Note: the PDK is modified. The flow below ran on IHP SG13G2 with a modified .lib file, in which the cells' delays, pin capacitances and power were randomly rescaled. The results are therefore not those of the original IHP SG13G2. The other PDK files (.lef, .gds, wire RC) are unchanged.

--- config.mk ---
export PLATFORM = ihp-sg13g2
export DESIGN_NAME = fetch_unit
export DESIGN_NICKNAME = d
export VERILOG_FILES = /design/src/rtl/mips_pkg.sv /design/src/rtl/next_pc_calc.sv /design/src/rtl/fetch_unit.sv
export SDC_FILE = /design/constraint.sdc
export NUM_CORES = 1
export LEC_CHECK = 0
export BUFFER_PORTS_ARGS = -buffer_cell sg13g2_buf_4
export CAP_MARGIN = 20
export CORE_MARGIN = 22
export CORE_UTILIZATION = 40
export DETAILED_ROUTE_END_ITERATION = 6
export LIB_FILES = /design/modified/sg13g2_stdcell_typ_1p20V_25C.lib
export PLACE_DENSITY = 0.58
export SLEW_MARGIN = 40
export SYNTH_ARGS = -nofsm -noshare
export SYNTH_HDL_FRONTEND = slang
export SYNTH_SLANG_ARGS = --single-unit
--- constraint.sdc ---
create_clock -name clk -period 1.7 [get_ports clk]
set_input_delay 0.255 -clock clk [delete_from_list [all_inputs] [get_ports clk]]
set_output_delay 0.255 -clock clk [all_outputs]
set_load 0.005 [all_outputs]
--- src/rtl/mips_pkg.sv ---
// Shared MIPS definitions: opcode field values, reset fetch address, fetch-stage states.
// No logic of its own; imported by the fetch stage and the control decoder.
package mips_pkg;

  localparam logic [31:0] RESET_PC_DEFAULT = 32'h0040_0000;

  localparam logic [5:0] OP_RTYPE = 6'h00;
  localparam logic [5:0] OP_J     = 6'h02;
  localparam logic [5:0] OP_JAL   = 6'h03;
  localparam logic [5:0] OP_BEQ   = 6'h04;
  localparam logic [5:0] OP_BNE   = 6'h05;
  localparam logic [5:0] OP_ADDI  = 6'h08;
  localparam logic [5:0] OP_ANDI  = 6'h0C;
  localparam logic [5:0] OP_ORI   = 6'h0D;
  localparam logic [5:0] OP_LUI   = 6'h0F;
  localparam logic [5:0] OP_LW    = 6'h23;
  localparam logic [5:0] OP_SW    = 6'h2B;

  localparam logic [1:0] IDLE  = 2'd0;
  localparam logic [1:0] FETCH = 2'd1;
  localparam logic [1:0] HOLD  = 2'd2;

endpackage

--- src/rtl/next_pc_calc.sv ---
// Next-PC selection: jump > taken branch > sequential, result word aligned.
// Purely combinational, no backpressure.
module next_pc_calc #(
  parameter int ADDR_WIDTH = 32
) (
  input  logic [ADDR_WIDTH-1:0] pc_plus4,
  // only the jump index / branch immediate fields of the instruction matter here
  input  logic [25:0]           instr,
  input  logic                  jump,
  input  logic                  branch_eq,
  input  logic                  branch_ne,
  input  logic                  zero,
  output logic [ADDR_WIDTH-1:0] next_pc
);

  logic [ADDR_WIDTH-1:0] jumpTarget;
  logic [ADDR_WIDTH-1:0] branchTarget;
  logic [ADDR_WIDTH-1:0] target;
  logic                  branchTaken;

  always_comb begin
    jumpTarget   = {pc_plus4[ADDR_WIDTH-1:28], instr, 2'b00};
    branchTarget = pc_plus4 + {{(ADDR_WIDTH-18){instr[15]}}, instr[15:0], 2'b00};
    // both flags set means "branch on either outcome"
    branchTaken  = (branch_eq && zero) || (branch_ne && !zero);
    if (jump) begin
      target = jumpTarget;
    end else if (branchTaken) begin
      target = branchTarget;
    end else begin
      target = pc_plus4;
    end
    next_pc = target & ~ADDR_WIDTH'(3);
  end

endmodule

--- src/rtl/fetch_unit.sv ---
// Instruction fetch and PC sequencing, one outstanding imem request, no delay slot.
// Latency: 1 cycle reset->req, ready->instr_valid, accept->next req.
// Backpressure: instruction held frozen until instr_accept; imem stalls via imem_ready.
module fetch_unit
  import mips_pkg::*;
#(
  parameter logic [31:0] RESET_PC   = RESET_PC_DEFAULT,
  parameter int          ADDR_WIDTH = 32
) (
  input  logic                  clk,
  input  logic                  reset,
  output logic                  imem_req,
  output logic [ADDR_WIDTH-1:0] imem_addr,
  input  logic                  imem_ready,
  input  logic [31:0]           imem_rdata,
  output logic [31:0]           instr,
  output logic [5:0]            op,
  output logic                  instr_valid,
  input  logic                  instr_accept,
  output logic [ADDR_WIDTH-1:0] pc,
  output logic [ADDR_WIDTH-1:0] pc_plus4,
  input  logic                  jump,
  input  logic                  branch_eq,
  input  logic                  branch_ne,
  input  logic                  zero
);

  localparam logic [ADDR_WIDTH-1:0] RESET_ADDR = ADDR_WIDTH'(RESET_PC);
  localparam logic [ADDR_WIDTH-1:0] STEP       = ADDR_WIDTH'(4);

  logic [1:0]            state;
  logic [ADDR_WIDTH-1:0] nextPc;

  next_pc_calc #(
    .ADDR_WIDTH(ADDR_WIDTH)
  ) nextPcCalc (
    .pc_plus4 (pc_plus4),
    .instr    (instr[25:0]),
    .jump     (jump),
    .branch_eq(branch_eq),
    .branch_ne(branch_ne),
    .zero     (zero),
    .next_pc  (nextPc)
  );

  assign imem_req    = (state == FETCH);
  assign instr_valid = (state == HOLD);
  assign op          = instr[31:26];

  always_ff @(posedge clk) begin
    if (reset) begin
      state     <= IDLE;
      imem_addr <= RESET_ADDR;
      instr     <= '0;
      pc        <= RESET_ADDR;
      pc_plus4  <= RESET_ADDR + STEP;
    end else begin
      case (state)
        IDLE: begin
          state     <= FETCH;
          imem_addr <= RESET_ADDR;
        end
        FETCH: begin
          if (imem_ready) begin
            instr    <= imem_rdata;
            pc       <= imem_addr;
            pc_plus4 <= imem_addr + STEP;
            state    <= HOLD;
          end
        end
        HOLD: begin
          // decoder/ALU inputs only matter in the accept cycle
          if (instr_accept) begin
            imem_addr <= nextPc;
            state     <= FETCH;
          end
        end
        default: state <= IDLE;
      endcase
    end
  end

endmodule

--- ihp-sg13g2_excerpts/config.mk ---
# From ihp-sg13g2/config.mk (excerpt)
# A value set with ?= is a default, which the design's own settings replace.
export DONT_USE_CELLS += \
sg13g2_lgcp_1 \
sg13g2_sighold \
sg13g2_slgcp_1 \
sg13g2_dfrbp_2
export IO_PLACER_V ?= Metal2
export IO_PLACER_H ?= Metal3
export CORE_MARGIN ?= 17.5
export PLACE_DENSITY ?= 0.65
export MIN_ROUTING_LAYER    ?= Metal2
export MAX_ROUTING_LAYER    ?= Metal5
--- ihp-sg13g2_excerpts/tech.lef ---
# From ihp-sg13g2/lef/sg13g2_tech.lef (excerpt)
LAYER Metal1
  TYPE ROUTING ;
  DIRECTION HORIZONTAL ;
  PITCH 0.42 ;
  WIDTH 0.16 ;
END Metal1
LAYER Metal2
  TYPE ROUTING ;
  DIRECTION VERTICAL ;
  PITCH 0.48 ;
  WIDTH 0.20 ;
END Metal2
LAYER Metal3
  TYPE ROUTING ;
  DIRECTION HORIZONTAL ;
  PITCH 0.42 ;
  WIDTH 0.20 ;
END Metal3
LAYER Metal4
  TYPE ROUTING ;
  DIRECTION VERTICAL ;
  PITCH 0.48 ;
  WIDTH 0.20 ;
END Metal4
LAYER Metal5
  TYPE ROUTING ;
  DIRECTION HORIZONTAL ;
  PITCH 0.42 ;
  WIDTH 0.20 ;
END Metal5
# From ihp-sg13g2/lef/sg13g2_stdcell.lef (excerpt)
SITE CoreSite
  CLASS CORE ;
  SIZE 0.48 BY 3.78 ;
END CoreSite
--- ihp-sg13g2_excerpts/setRC.tcl ---
# From ihp-sg13g2/setRC.tcl (excerpt)
# Resistance in kohm and capacitance in pF, per um of wire. Final timing uses extracted values instead.
set_layer_rc -layer Metal2 -resistance 2.53519E-03 -capacitance 1.69121E-04
set_layer_rc -layer Metal3 -resistance 1.54329E-03 -capacitance 1.82832E-04
set_layer_rc -layer Metal4 -resistance 6.31424E-04 -capacitance 1.66454E-04
set_layer_rc -layer Metal5 -resistance 6.84051E-04 -capacitance 8.57431E-05
set_wire_rc -signal -resistance 2.07259E-03 -capacitance 1.73072E-04
set_wire_rc -clock -resistance 2.48603E-03 -capacitance 1.44812E-04
--- ihp-sg13g2_excerpts/modified/cells.lib ---
/* Modified .lib (not the original IHP SG13G2 values) */
/* An excerpt, not the whole library; the values are the modified ones that the flow read. Cells:
   for some kinds of gate, the type with the most instances after synthesis of run 1. Some cells of
   the worst setup path after layout of run 1 are included. Delay tables are given for some arcs of
   that path, cut to the rows and columns near its slews and loads. Where several tables fit an
   arc's edges, the slowest sets its delay; tables that set no delay on this path are left out. The
   other tables are samples, cut to their first index points. Other cells, attributes and tables are
   omitted. */
/* /design/modified/sg13g2_stdcell_typ_1p20V_25C.lib (modified) */
library (sg13g2_stdcell_typ_1p20V_25C) {
  delay_model : table_lookup;
  capacitive_load_unit (1,pf);
  leakage_power_unit : "1pW";
  time_unit : "1ns";
  voltage_unit : "1V";
  nom_voltage : 1.2;
  power_lut_template (POWER_7x7ds1) {
    variable_1 : input_transition_time;
    variable_2 : total_output_net_capacitance;
  }
  lu_table_template (TIMING_DELAY_7x7ds1) {
    variable_1 : input_net_transition;
    variable_2 : total_output_net_capacitance;
  }
  power_lut_template (passive_POWER_7x1ds1) {
    variable_1 : input_transition_time;
  }
  cell (sg13g2_a21o_1) {
    area : 12.7008;
    pin (X) {
      direction : "output";
      function : "((A1*A2)+B1)";
      timing () {
        related_pin : "A2";
        timing_sense : positive_unate;
        timing_type : combinational;
        when : "!B1";
        cell_rise (TIMING_DELAY_7x7ds1) {
          index_1 ("0.0966, 0.174");
          index_2 ("0.001, 0.0234");
          values ( \
            "0.120269, 0.1927", \
            "0.145014, 0.218563" \
          );
        }
      }
    }
    pin (A1) {
      direction : "input";
      capacitance : 0.00285346;
    }
    pin (A2) {
      direction : "input";
      capacitance : 0.00294771;
    }
    pin (B1) {
      direction : "input";
      capacitance : 0.00276321;
    }
  }
  cell (sg13g2_a21oi_1) {
    area : 9.072;
    cell_leakage_power : 151.11;
    pin (Y) {
      direction : "output";
      function : "!((A1*A2)+B1)";
      internal_power () {
        related_pin : "B1";
        rise_power (POWER_7x7ds1) {
          index_1 ("0.0186, 0.0966");
          index_2 ("0.001, 0.0234");
          values ( \
            "0.00187406, 0.00224798", \
            "0.00182439, 0.00204001" \
          );
        }
      }
    }
    pin (A1) {
      direction : "input";
      capacitance : 0.00316462;
    }
    pin (A2) {
      direction : "input";
      capacitance : 0.00320196;
    }
    pin (B1) {
      direction : "input";
      capacitance : 0.0030222;
    }
  }
  cell (sg13g2_a221oi_1) {
    area : 14.5152;
    pin (Y) {
      direction : "output";
      function : "!((A1*A2)+(B1*B2)+C1)";
      timing () {
        related_pin : "B2";
        timing_sense : negative_unate;
        timing_type : combinational;
        when : "(A1 * !A2 * B1 * !C1)";
        cell_rise (TIMING_DELAY_7x7ds1) {
          index_1 ("0.0186, 0.0966, 0.174");
          index_2 ("0.001, 0.0234, 0.039");
          values ( \
            "0.109483, 0.313038, 0.453036", \
            "0.138992, 0.344342, 0.48468", \
            "0.160639, 0.371628, 0.512136" \
          );
        }
      }
    }
    pin (A1) {
      direction : "input";
      capacitance : 0.00311488;
    }
    pin (A2) {
      direction : "input";
      capacitance : 0.00315259;
    }
    pin (B1) {
      direction : "input";
      capacitance : 0.00307076;
    }
    pin (B2) {
      direction : "input";
      capacitance : 0.00317162;
    }
    pin (C1) {
      direction : "input";
      capacitance : 0.0029987;
    }
  }
  cell (sg13g2_and2_1) {
    area : 9.072;
    cell_leakage_power : 90.8226;
    pin (X) {
      direction : "output";
      function : "(A*B)";
      timing () {
        related_pin : "A";
        timing_sense : positive_unate;
        timing_type : combinational;
        cell_rise (TIMING_DELAY_7x7ds1) {
          index_1 ("0.0186, 0.0966");
          index_2 ("0.001, 0.0234, 0.039");
          values ( \
            "0.0609937, 0.124275, 0.164482", \
            "0.0906082, 0.154785, 0.194922" \
          );
        }
      }
    }
    pin (A) {
      direction : "input";
      capacitance : 0.00249171;
    }
    pin (B) {
      direction : "input";
      capacitance : 0.0024854;
    }
  }
  cell (sg13g2_buf_1) {
    area : 7.2576;
    cell_leakage_power : 103.698;
    pin (X) {
      direction : "output";
      function : "A";
      timing () {
        related_pin : "A";
        timing_sense : positive_unate;
        timing_type : combinational;
        cell_rise (TIMING_DELAY_7x7ds1) {
          index_1 ("0.0186, 0.0966");
          index_2 ("0.001, 0.0234, 0.039");
          values ( \
            "0.0442338, 0.10263, 0.141413", \
            "0.0738471, 0.132813, 0.171659" \
          );
        }
      }
    }
    pin (A) {
      direction : "input";
      capacitance : 0.00237656;
    }
  }
  cell (sg13g2_dfrbpq_1) {
    area : 48.9888;
    cell_leakage_power : 352.256;
    pin (Q) {
      direction : "output";
      function : "IQ";
      timing () {
        related_pin : "CLK";
        timing_sense : non_unate;
        timing_type : rising_edge;
        cell_rise (TIMING_DELAY_7x7ds1) {
          index_1 ("0.0186, 0.0966");
          index_2 ("0.039, 0.0648");
          values ( \
            "0.182762, 0.232352", \
            "0.209162, 0.258506" \
          );
        }
      }
    }
    pin (CLK) {
      direction : "input";
      capacitance : 0.00279738;
      internal_power () {
        rise_power (passive_POWER_7x1ds1) {
          index_1 ("0.0186, 0.0966, 0.174");
          values ( \
            "0.00994212, 0.00959445, 0.00961821" \
          );
        }
      }
    }
    pin (D) {
      direction : "input";
      capacitance : 0.00143382;
    }
    pin (RESET_B) {
      direction : "input";
      capacitance : 0.00513753;
    }
    ff (IQ,IQN) {
      clear : "RESET_B'";
      clocked_on : "CLK";
      next_state : "D";
    }
  }
  cell (sg13g2_inv_1) {
    area : 5.4432;
    cell_leakage_power : 43.4722;
    pin (Y) {
      direction : "output";
      function : "!(A)";
      timing () {
        related_pin : "A";
        timing_sense : negative_unate;
        timing_type : combinational;
        cell_rise (TIMING_DELAY_7x7ds1) {
          index_1 ("0.0186, 0.0966, 0.174");
          index_2 ("0.001, 0.0234");
          values ( \
            "0.0213873, 0.0882928", \
            "0.0414267, 0.132474", \
            "0.0514377, 0.167471" \
          );
        }
      }
    }
    pin (A) {
      direction : "input";
      capacitance : 0.00301082;
    }
  }
  cell (sg13g2_mux2_1) {
    area : 18.144;
    cell_leakage_power : 278.363;
    pin (X) {
      direction : "output";
      function : "(!S*A0)+(S*A1)";
      timing () {
        related_pin : "A0";
        timing_sense : positive_unate;
        timing_type : combinational;
        cell_rise (TIMING_DELAY_7x7ds1) {
          index_1 ("0.0186, 0.0966");
          index_2 ("0.001, 0.0234, 0.039");
          values ( \
            "0.0598771, 0.1134, 0.147043", \
            "0.0867929, 0.140568, 0.174284" \
          );
        }
      }
    }
    pin (A0) {
      direction : "input";
      capacitance : 0.00219663;
    }
    pin (A1) {
      direction : "input";
      capacitance : 0.00227884;
    }
    pin (S) {
      direction : "input";
      capacitance : 0.00398974;
    }
  }
  cell (sg13g2_nand2_1) {
    area : 7.2576;
    cell_leakage_power : 105.619;
    pin (Y) {
      direction : "output";
      function : "!(A*B)";
      timing () {
        related_pin : "A";
        timing_sense : negative_unate;
        timing_type : combinational;
        cell_rise (TIMING_DELAY_7x7ds1) {
          index_1 ("0.0186, 0.0966, 0.174");
          index_2 ("0.001, 0.0234");
          values ( \
            "0.0231724, 0.0885975", \
            "0.0445797, 0.132103", \
            "0.0552629, 0.166574" \
          );
        }
      }
      internal_power () {
        related_pin : "B";
        rise_power (POWER_7x7ds1) {
          index_1 ("0.0186, 0.0966, 0.174");
          index_2 ("0.001, 0.0234");
          values ( \
            "0.00141943, 0.00152679", \
            "0.00130842, 0.00142773", \
            "0.00139308, 0.00138286" \
          );
        }
      }
    }
    pin (A) {
      direction : "input";
      capacitance : 0.00236646;
    }
    pin (B) {
      direction : "input";
      capacitance : 0.00244206;
    }
  }
  cell (sg13g2_nor2_1) {
    area : 7.2576;
    cell_leakage_power : 87.8989;
    pin (Y) {
      direction : "output";
      function : "!(A+B)";
    }
    pin (A) {
      direction : "input";
      capacitance : 0.00273661;
    }
    pin (B) {
      direction : "input";
      capacitance : 0.00262715;
    }
  }
  cell (sg13g2_nor3_2) {
    area : 16.3296;
    pin (Y) {
      direction : "output";
      function : "!(A+B+C)";
      timing () {
        related_pin : "B";
        timing_sense : negative_unate;
        timing_type : combinational;
        cell_rise (TIMING_DELAY_7x7ds1) {
          index_1 ("0.0186, 0.0966");
          index_2 ("0.001, 0.0468, 0.078");
          values ( \
            "0.0789309, 0.328662, 0.496107", \
            "0.108877, 0.364155, 0.532262" \
          );
        }
      }
    }
    pin (A) {
      direction : "input";
      capacitance : 0.00518372;
    }
    pin (B) {
      direction : "input";
      capacitance : 0.00517662;
    }
    pin (C) {
      direction : "input";
      capacitance : 0.00501466;
    }
  }
  cell (sg13g2_o21ai_1) {
    area : 9.072;
    cell_leakage_power : 86.1152;
    pin (Y) {
      direction : "output";
      function : "!((A1+A2)*B1)";
      timing () {
        related_pin : "A1";
        timing_sense : negative_unate;
        timing_type : combinational;
        cell_rise (TIMING_DELAY_7x7ds1) {
          index_1 ("0.0186, 0.0966");
          index_2 ("0.001, 0.0234");
          values ( \
            "0.0454522, 0.152066", \
            "0.0648368, 0.174102" \
          );
        }
      }
    }
    pin (A1) {
      direction : "input";
      capacitance : 0.00262981;
    }
    pin (A2) {
      direction : "input";
      capacitance : 0.00260567;
    }
    pin (B1) {
      direction : "input";
      capacitance : 0.00250351;
    }
  }
  cell (sg13g2_or2_1) {
    area : 9.072;
    cell_leakage_power : 155.108;
    pin (X) {
      direction : "output";
      function : "(A+B)";
    }
    pin (A) {
      direction : "input";
      capacitance : 0.0025675;
    }
    pin (B) {
      direction : "input";
      capacitance : 0.002389;
    }
  }
  cell (sg13g2_or3_1) {
    area : 12.7008;
    pin (X) {
      direction : "output";
      function : "(A+B+C)";
      timing () {
        related_pin : "B";
        timing_sense : positive_unate;
        timing_type : combinational;
        cell_fall (TIMING_DELAY_7x7ds1) {
          index_1 ("0.0186, 0.0966");
          index_2 ("0.0234, 0.039");
          values ( \
            "0.162475, 0.192746", \
            "0.185222, 0.215819" \
          );
        }
      }
    }
    pin (A) {
      direction : "input";
      capacitance : 0.002698;
    }
    pin (B) {
      direction : "input";
      capacitance : 0.00262874;
    }
    pin (C) {
      direction : "input";
      capacitance : 0.0024992;
    }
  }
  cell (sg13g2_tiehi) {
    area : 7.2576;
    cell_leakage_power : 65.034;
    pin (L_HI) {
      direction : "output";
      function : "1";
    }
  }
  cell (sg13g2_xor2_1) {
    area : 14.5152;
    cell_leakage_power : 127.524;
    pin (X) {
      direction : "output";
      function : "(A^B)";
      timing () {
        related_pin : "B";
        timing_sense : positive_unate;
        timing_type : combinational;
        when : "!A";
        cell_fall (TIMING_DELAY_7x7ds1) {
          index_1 ("0.0186, 0.0966, 0.174");
          index_2 ("0.001, 0.0234");
          values ( \
            "0.0858224, 0.150389", \
            "0.118909, 0.185006", \
            "0.141439, 0.209199" \
          );
        }
      }
    }
    pin (A) {
      direction : "input";
      capacitance : 0.00430895;
    }
    pin (B) {
      direction : "input";
      capacitance : 0.00385171;
    }
  }
}
Results with the modified .lib:
; ---- After elaboration in Yosys (flattened, before gate mapping)
; Index checks and enable logic that the tools add are counted.
[word_totals]
register_bits = 130
input_bits = 40
out_inout_bits = 136
word_cells = 27
[classes]
addsub = 2
n_eq_ne = 4
n_mux = 7
reduce_logical = 9
[ops]
columns = operator, n
row1 = two-way mux 32 bit, 3
row2 = case mux 32 bit (2 select lines), 1
row3 = "adder 32 x 3 -> 32 bit, second input constant", 1
row4 = adder 32 bit, 1
row5 = case mux 2 bit (3 select lines), 1
row6 = AND reduction 2 bit, 3
row7 = two-way mux 2 bit, 2
row8 = "inequality test 2 x 1 -> 1 bit, second input constant", 2
row9 = "== test 2 x 1 -> 1 bit, second input constant", 1
row10 = "== test 2 bit, second input constant", 1
row11 = logical AND 1 bit, 2
row12 = zero test 2 bit, 1
row13 = nonzero test 2 bit, 1
row14 = zero test 1 bit, 1
row15 = logical OR 1 bit, 1

; ---- Logic depth before layout (Yosys ltp)
; Gate-level depths: netlist of run 1.
[depth]
depth_word = 7
depth_mapped = 12
mapped_depth_nobuf = 9

; ---- Hierarchy
; A second synthesis of run 1 with hierarchy kept.
[hier_totals]
hier_cells = 1097
area_unflattened_um2 = 15360.6
[by_module_without_submodules]
columns = module, n_inst, cells_each, area_per_inst_um2, seq_area_each_um2
row1 = fetch_unit, 1, 674, 11090.2, 6270.6
row2 = next_pc_calc, 1, 423, 4270.5, 0.0

; ---- Worst setup path before layout of run 1
; OpenSTA, ideal clock, no wires.
[synth_timing]
kind = reg2reg
from = register imem_addr[3]
to = register pc_plus4[31]
setup_time_ps = 86
arrival_ps = 1445
required_ps = 1614
path_slack_ps = 169
stages_incl_launch_ff = 13
n_path_buf = 3
period_less_slack_ps = 1531
cell_sequence = dfrbpq_1 -> buf_8 -> and4_1 -> buf_2 -> and4_1 -> and2_2 -> buf_8 -> nand3_1 -> nor3_2 -> and4_2 -> nand3_1 -> mux2_1 -> a21oi_2
[synth_via]
elab_chain_cells = 1
[synth_lines]
columns = item, line
row1 = "start, declared", fetch_unit.sv:13  ; output logic [ADDR_WIDTH-1:0] imem_addr,
row2 = "start signal, assigned", fetch_unit.sv:74  ; imem_addr <= nextPc;
row3 = adder 32 x 3 -> 32 bit, fetch_unit.sv:67  ; pc_plus4 <= imem_addr + STEP;
row4 = "end signal, assigned", fetch_unit.sv:56  ; pc_plus4 <= RESET_ADDR + STEP;
row5 = "end signal, assigned", fetch_unit.sv:67
row6 = "end, declared", fetch_unit.sv:21  ; output logic [ADDR_WIDTH-1:0] pc_plus4,
; No other way between the ends.
; A chain may end at the register's enable or synchronous reset.

; ---- Worst setup path after layout of run 1
[layout_timing]
from = register pc_plus4[13]
to = register imem_addr[22]
[layout_via]
elab_chain_cells = 5
[layout_lines]
columns = item, line
row1 = adder 32 bit, next_pc_calc.sv:23  ; branchTarget = pc_plus4 + {{(ADDR_WIDTH-18){instr[15]}}, instr[15:0], 2'b00};
row2 = two-way mux 32 bit, next_pc_calc.sv:28  ; end else if (branchTaken) begin
row3 = two-way mux 32 bit, next_pc_calc.sv:26  ; if (jump) begin
row4 = two-way mux 32 bit, fetch_unit.sv:73  ; if (instr_accept) begin
row5 = case mux 32 bit (2 select lines), fetch_unit.sv:58  ; case (state)
; No other way between the ends. The select of a mux whose other input is x is not followed.

; ---- Use of the excerpt's cells after synthesis of run 1
[synth_cell_usage]
columns = cell_type, n, area_um2
row1 = nand2_1, 183, 1328.1
row2 = dfrbpq_1, 124, 6074.6
row3 = a21oi_1, 103, 934.4
row4 = nor2_1, 102, 740.3
row5 = buf_1, 88, 638.7
row6 = o21ai_1, 75, 680.4
row7 = xor2_1, 26, 377.4
row8 = and2_1, 25, 226.8
row9 = inv_1, 25, 136.1
row10 = mux2_1, 19, 344.7
row11 = a21o_1, 15, 190.5
row12 = a221oi_1, 9, 130.6
row13 = or2_1, 9, 81.6
row14 = or3_1, 7, 88.9
row15 = nor3_2, 4, 65.3
row16 = tiehi, 1, 7.3
row17 = other types (21), 226, 2475.4
row18 = all cells, 1041, 14521.2

; ---- Cell delays on the worst setup path of the routed design of run 1
; Extracted parasitics: loads include the wires, and delays are computed at the effective capacitance, not at the whole load.
[layout_path_start]
kind = reg2reg
launch_clock_arrival_ns = 0.3284
[layout_path_arcs]
columns = cell_type, pins, edge_in_out, input_wire_delay_ns, in_slew_ns, fanout, output_load_pF, cell_delay_ns
row1 = dfrbpq_1, CLK -> Q, rise -> rise, 0.0000, 0.0241, 8, 0.0431, 0.1921
row2 = nor2_1, B -> Y, rise -> fall, 0.0008, 0.1240, 4, 0.0174, 0.1330
row3 = nor2_1, A -> Y, fall -> rise, 0.0001, 0.1010, 2, 0.0106, 0.1538
row4 = a21o_1, A2 -> X, rise -> rise, 0.0000, 0.1350, 4, 0.0219, 0.2004
row5 = a21oi_2, B1 -> Y, rise -> fall, 0.0003, 0.1028, 3, 0.0138, 0.0646
row6 = or3_1, B -> X, fall -> fall, 0.0001, 0.0667, 5, 0.0266, 0.1827
row7 = nor3_2, B -> Y, fall -> rise, 0.0002, 0.0817, 3, 0.0140, 0.1753
row8 = a22oi_1, A2 -> Y, rise -> fall, 0.0002, 0.1673, 1, 0.0048, 0.1187
row9 = xor2_1, B -> X, fall -> fall, 0.0000, 0.0715, 1, 0.0044, 0.1183
row10 = a221oi_1, B2 -> Y, fall -> rise, 0.0000, 0.0617, 1, 0.0022, 0.1370
[layout_path_end]
arrival_ns = 1.8062
required_ns = 1.9312
path_slack_ns = 0.1250

Results with the modified .lib:
==> results of run 1 <==
## routing by layer
metal	share of wire [%]	GRT usage, %	routed length [um]	vias up
Metal1	-	-	-	4230
Metal2	45	19.7	17600	3655
Metal3	54	18.4	21000	100
Metal4	1.5	0	570	0
Metal5	0	0	0	-
## power by group through the flow
stage / clock, mW / sequential [mW] / combinational (mW)
finish: 3.46 / 3.71 / 0.560
global route: 3.66 / 3.72 / 0.636
CTS: 3.50 / 3.71 / 0.562
detailed placement: 0 / 3.73 / 0.558
global placement: 0 / 3.73 / 0.560
floorplan: 0 / 3.69 / 0.317
## sequential cells by signal, summed over array words and instances, names as in the netlist
register	cells
pc_plus4	30
instr	32
pc	30
state	2
imem_addr	30
## worst reg2reg max path, delay by kind of cell, from the launching register on
family | cells | stage delay, ps
DFF | 1 | 190
AOI/OAI and AO/OA | 4 | 520
and+or+nand+nor | 4 | 640
xor gates and xnor gates | 1 | 120
## synthesized netlist by cell type
| master | instances |
|---|---|
| a21o_1 | 15 |
| a21oi_1 | 103 |
| a21oi_2 | 3 |
| a221oi_1 | 9 |
| a22oi_1 | 32 |
| and2_1 | 25 |
| and2_2 | 1 |
| and3_1 | 7 |
| and4_1 | 5 |
| and4_2 | 1 |
| buf_1 | 88 |
| buf_2 | 8 |
| buf_4 | 7 |
| buf_8 | 4 |
| dfrbpq_1 | 124 |
| inv_1 | 25 |
| mux2_1 | 19 |
| nand2_1 | 183 |
| nand2b_1 | 13 |
| nand3_1 | 40 |
| nand3b_1 | 8 |
| nand4_1 | 18 |
| nor2_1 | 102 |
| nor2_2 | 1 |
| nor2b_1 | 10 |
| nor3_1 | 42 |
| nor3_2 | 4 |
| nor4_1 | 3 |
| nor4_2 | 1 |
| o21ai_1 | 75 |
| or2_1 | 9 |
| or3_1 | 7 |
| or4_1 | 2 |
| tiehi | 1 |
| tielo | 1 |
| xnor2_1 | 19 |
| xor2_1 | 26 |
## cells by family after synthesis
kind of cell    after synthesis  synth area share (%)
xor+xnor                     45                  4.50
simple gates                482                  28.0
flops                       124                  41.8
other cells                   2                 0.100
mux                          19                  2.37
buf+inv                     132                  7.18
compound gates              237                  16.0
## area by class of cell
class | instances | area share, %
clock buffer | 49 | 7.72
clock inverter | 4 | 0.112
inverter | 25 | 0.699
multi-input combinational | 783 | 38.0
sequential | 124 | 31.2
tie | 130 | 4.84
timing repair buffer | 294 | 17.4
## through the flow
stage          cells  power, mW  hold WS [ps]  area [sq um]
2_1_floorplan   1169       4.01           209         15500
3_3_place_gp    1353       4.29           224         17900
3_5_place_dp    1353       4.29           227         17900
4_1_cts         1406       7.77          39.8         19400
5_1_grt         1409       8.02          30.6         19500
6_report        1409       7.73          79.0         19500
## cell usage in the layout (no fill, tap or decap), types with 10 or more instances in the layout
master,n
nand4_1,18
a22oi_1,32
nand2b_1,13
nand2_1,182
xor2_1,26
buf_16,16
a21oi_1,102
and2_1,25
o21ai_1,75
buf_1,112
nor3_1,42
buf_4,171
tiehi,124
xnor2_1,19
nand3_1,40
dfrbpq_1,124
nor2b_1,10
mux2_1,19
a21o_1,15
inv_1,29
buf_8,33
buf_2,11
nor2_1,102
## path summary, 6_finish.rpt
check	slack (ps)	end	cells past startpoint
max	130	imem_addr[22]$_SDFFE_PP1P_	9
min	80	instr[31]$_SDFFE_PP0P_	3
max reg2reg	130	imem_addr[22]$_SDFFE_PP1P_	9
min reg2reg	230	pc[16]$_SDFFE_PP0P_	2
## what timing repair did
| item | CTS | global route |
|---|---|---|
| endpoints found under the setup margin | 0 | 5 |
| setup buffers | 0 | 3 |
| hold endpoints to repair | 0 | 0 |
| resized for setup | 0 | 2 |
==> flow_summary.yaml, run 1 <==
floorplan:
  tapCellCount: 0
  fp.dieW_um: 235
  num_io_pins: 176
  start_util_pct: 40.4
  die-area_sq_mm: 0.0550
  die_h_um: 235
  coreArea_sq_mm: 0.0359
  rows: 50
setup_path:
  critPathLaunch: "pc_plus4[13]$_SDFFE_PP0P_"
  crit_path_start_kind: "flip-flop"
  crit_type: "flip-flop to flip-flop"
  cp_slowest_cell: "a21o_1"
  worstPathMaxFanout: 8
  reg2reg_from: "pc_plus4[13]$_SDFFE_PP0P_"
  crit_required_ps: 1930
  crit_top_cell: "nor2_1"
  arrival_ps: 1810
  crit_path_end_kind: "flip-flop"
  critPathMaxStageDelay_ps: 200
  worst-path-buf-inv: 0
  path_delay_family: "simple AND/OR/NAND/NOR gates"
  crit_chain: "nor2_1 > nor2_1 > a21o_1 > a21oi_2 > or3_1 > nor3_2 > a22oi_1 > xor2_1 > a221oi_1"
routing:
  drc_errors: 0
  wl_mm: 39.1
  drt_iter0_markers: 355
  vias_per_cell: 5.67
  wire_per_inst_um: 27.8
  via_count: 7985
  ant_nets: 0
  first_pass_iters: 4
timing:
  worst_pin_slew_ps: 321
  fin_skew_ps: 8.95
  hold_viol: 0
  setup_ws_ps: 125
  drv_fanout: 1
  fin_setup_tns_ps: 0
  max_freq_mhz: 635
  rsz0062_at_grt: "no"
  setup_viol: 0
  drv_slew: 0
  min_period_ps: 1570
  period_share_pct: 92.6
  slew_headroom_pct: 87.2
placed_design:
  hpwlAfterDp_mm: 31.8
  place_ws_ps: 92.5
  gp_congestion: 0.530
  portBuffers: 169
synthesis:
  ys_seq_area_share_pct: 41.8
  synth_top_area_cell: "dfrbpq_1"
  ys_warn_count: 1
  synth_area_leaders: "dfrbpq_1 42%, nand2_1 9.1%, a21oi_1 6.4%"
  synthCells: 1041
  syn_area_sq_mm: 0.0145
  ys_types: 37
  syn_area_per_cell_sq_um: 14.0
  synth_seq_cells: 124
  yosys.area.top_type_share_pct: 41.8
cts:
  cts_max_level: 5
  numCtsBuffers: 49
  ctsHoldBuffers: 0
  clkTransAtPathRegs_ps: 20
  ctsLongestPathBuffers: 3
  clkLatencyLatePin_ps: 330
  cts_root_buffer: "buf_8"
  cts_tree: "done"
  clock-sinks: 124
grt:
  track_usage_pct: 9.52
  grt_pass1_vias: 8387
  grt_max_degree: 17
  grt-ovfl-total: 0
  grt_pass1_wl_mm: 59.3
  antenna_found_initial: 0
run_status:
  outcome: "finished, violations left"
  violations: "fanout limit"
finish:
  utilization_pct: 54.2
  fin_nets: 1447
  antenna_cells: 0
  area_growth_syn_to_layout_pct: 34.1
  multi_input_comb_area_sq_mm: 0.00740
  layout-drive-gt1-share_pct: 17.3
  register_area_sq_mm: 0.00607
  n_fill_cell: 2127
worst_hold_path:
  hp-class: "input port to flip-flop"
  hp-start: "imem_rdata[31]"
run:
  maxCapViolCount: 0
power_and_ir_drop:
  seqPwrFrac_pct: 48.0
  power_frac_comb_pct: 7.2
  pwr_density_cell_mw_per_mm2: 397
  power_frac_clock_pct: 44.8
  p_leak_nw: 1220
  internal-power_mw: 6.11
  vdd_drop_max_v: 0.0144
  p_switching_mw: 1.62
  swShare_pct: 21.0
Power figures use the tool's default switching activity.
==> run 2, diff against run 1 <==
Settings changed: ABC_AREA set to 1, PLACE_DENSITY 0.58 to 0.59.
Results with the modified .lib:
==> flow_summary.yaml, run 2 <==
setup_path:
  critPathLaunch: "imem_addr[2]$_SDFFE_PP0P_"
  crit_path_start_kind: "flip-flop"
  crit_required_ps: 1950
  crit_path_end: "pc_plus4[18]$_SDFFE_PP0P_"
  r2r_end: "pc_plus4[18]$_SDFFE_PP0P_"
  arrival_ps: 2840
  ff2ff_path_depth: 34
  reg2reg_from: "imem_addr[2]$_SDFFE_PP0P_"
  critPathMaxStageDelay_ps: 130
  cp_slowest_cell: "dfrbpq_2"
  ff2ff_setup_slack_ps: -890
  crit_path_end_kind: "flip-flop"
  worstPathMaxFanout: 2
  crit_type: "flip-flop to flip-flop"
  crit_top_cell: "buf_1"
floorplan:
  rows: 47
  coreArea_sq_mm: 0.0321
  start_util_pct: 41.0
  die_h_um: 225
  fp.dieW_um: 225
  num_io_pins: 176
  die-area_sq_mm: 0.0508
  tapCellCount: 0
routing:
  wl_mm: 35.1
  wire_per_inst_um: 22.8
  drc_errors: 0
  drt_iter0_markers: 300
  ant_nets: 0
  via_count: 7652
  vias_per_cell: 4.98
  first_pass_iters: 4
worst_hold_path:
  hp-class: "input port to flip-flop"
grt:
  globalRoutemetal4Util_pct: 0.337
  grt_pass1_wl_mm: 54.8
  globalRoutemetal3Util_pct: 15.0
  track_usage_pct: 9.45
  antenna_found_initial: 0
  grt_pass1_vias: 8102
  grt-ovfl-total: 0
  grt_max_degree: 17
  busiest_layer: "Metal2"
  grtUsagemetal2_pct: 23.4
timing:
  min_period_ps: 2590
  max_freq_mhz: 386
  fin_skew_ps: 7.21
  setup_viol: 30
  timing.hold.ws_ps: 69.7
  worst_pin_slew_ps: 328
  fin_setup_tns_ps: -11510
  period_share_pct: 152
  slew_headroom_pct: 86.9
  hold_viol: 0
  setup_ws_ps: -891
  drv_slew: 0
  rsz0062_at_grt: "yes"
  drv_fanout: 1
power_and_ir_drop:
  total_power_mw: 8.02
  vdd_drop_max_v: 0.00568
  p_leak_nw: 925
  pwr_density_cell_mw_per_mm2: 401
synthesis:
  synth_top_area_cell: "dfrbpq_1"
  yosys.area_share.simple_pct: 15.1
  ys_types: 25
  synthFlopType: "dfrbpq_1"
  synth-xor-area-share_pct: 6.17
  ys_warn_count: 1
  synth_comb_area_leader: "compound AO/OA/AOI/OAI gates"
  ys_seq_area_share_pct: 46.1
  synth_area_leaders: "dfrbpq_1 46%, o21ai_1 13%, nand2_1 7.8%"
  muxShareOfSynthArea_pct: 0
  syn_area_sq_mm: 0.0132
  synth_seq_cells: 124
  yosys.cell_count.top_type: "o21ai_1"
  synth-compound-area-share_pct: 22.9
  ys_top_cells_by_count: "192 x o21ai_1, 148 x inv_1, 142 x nand2_1"
  yosys.area.top_type_share_pct: 46.1
  synthCells: 963
  syn_area_per_cell_sq_um: 13.7
cts:
  cts_tree: "done"
  clkLatencyLatePin_ps: 330
  numCtsBuffers: 49
  cts_root_buffer: "buf_8"
  ctsLongestPathBuffers: 3
  cts_max_level: 5
  clock-sinks: 124
  clkTransAtPathRegs_ps: 20
run_status:
  outcome: "finished, violations left"
  violations: "fanout limit, setup timing"
placed_design:
  place_ws_ps: -746
  portBuffers: 169
  gp_congestion: 0.546
  dp.cells: 1375
  hpwlAfterDp_mm: 26.4
  dpl_cell_area_sq_mm: 0.0174
run:
  maxCapViolCount: 0
finish:
  design_area_sq_mm: 0.0200
  utilization_pct: 62.2
  fin_cells: 1537
  area_growth_syn_to_layout_pct: 51.8
  largest_register: "instr"
  fin_nets: 1574
  final_common_cell: "buf_1"
  final_cell_mix: "257 x buf_1, 192 x o21ai_1, 170 x buf_4"
  largest_reg_flops: 32
  antenna_cells: 0
  layout-drive-gt1-share_pct: 19.7
run 2: cell types whose count changed after synthesis, moves of 31 or more:
cell	before	now
nand2_1	183	142
inv_1	25	148
o21ai_1	75	192
nor3_1	42	8
nor2_1	102	24
a22oi_1	32	1
run 2: worst min-delay path by stage:
stage | startpoint | cells past startpoint | to
2_1_floorplan | pc[10]$_SDFFE_PP0P_ | 2 | pc[10]$_SDFFE_PP0P_
3_3_place_gp | pc[10]$_SDFFE_PP0P_ | 2 | pc[10]$_SDFFE_PP0P_
3_5_place_dp | pc[21]$_SDFFE_PP0P_ | 2 | pc[21]$_SDFFE_PP0P_
4_1_cts | imem_rdata[24] | 3 | instr[24]$_SDFFE_PP0P_
5_1_grt | imem_rdata[15] | 3 | instr[15]$_SDFFE_PP0P_
6_report | reset | 2 | imem_addr[10]$_SDFFE_PP0P_
run 2: kinds of logic after synthesis:
group / after synthesis
buffers and inverters: 211
xor gates and xnor gates: 56
AOI/OAI and AO/OA: 322
DFF: 124
other: 2
and+or+nand+nor: 248
run 2: worst max-delay path: cells and delay by family (launching register included):
family / cells / cell delay, ps
buffers and inverters: 19 / 1180
AND/OR/NAND/NOR: 13 / 1020
flip-flops: 1 / 130
AO/OA/AOI/OAI: 1 / 110
XOR/XNOR: 1 / 100
run 2: what timing repair did:
item                                    CTS  global route
setup buffers                           192            55
hold buffers                              0             0
cloned                                    0             0
pin swaps                                26            43
endpoints found under the hold margin     0             0
endpoints found under the setup margin   27            38
resized for setup                        21            40
run 2: where the power goes:
part | switching (mW) | total (mW) | internal, mW
Sequential | 0.0947 | 3.83 | 3.73
Clock | 1.15 | 3.41 | 2.26
Combinational | 0.448 | 0.777 | 0.328
Total | 1.69 | 8.02 | 6.32
run 2: routing by layer:
metal,share of wire (%),wire (um)
Metal2,53,18400
Metal3,45,15700
Metal4,2.7,948
Metal5,0,0
run 2: cell type report:
type,count,area [sq um]
Clock buffer,50,1510
Clock inverter,4,21.8
Fill cell,1808,12200
Inverter,148,809
Multi-Input combinational cell,626,5960
Sequential cell,124,6090
Tie cell,130,943
Timing Repair Buffer,455,4660
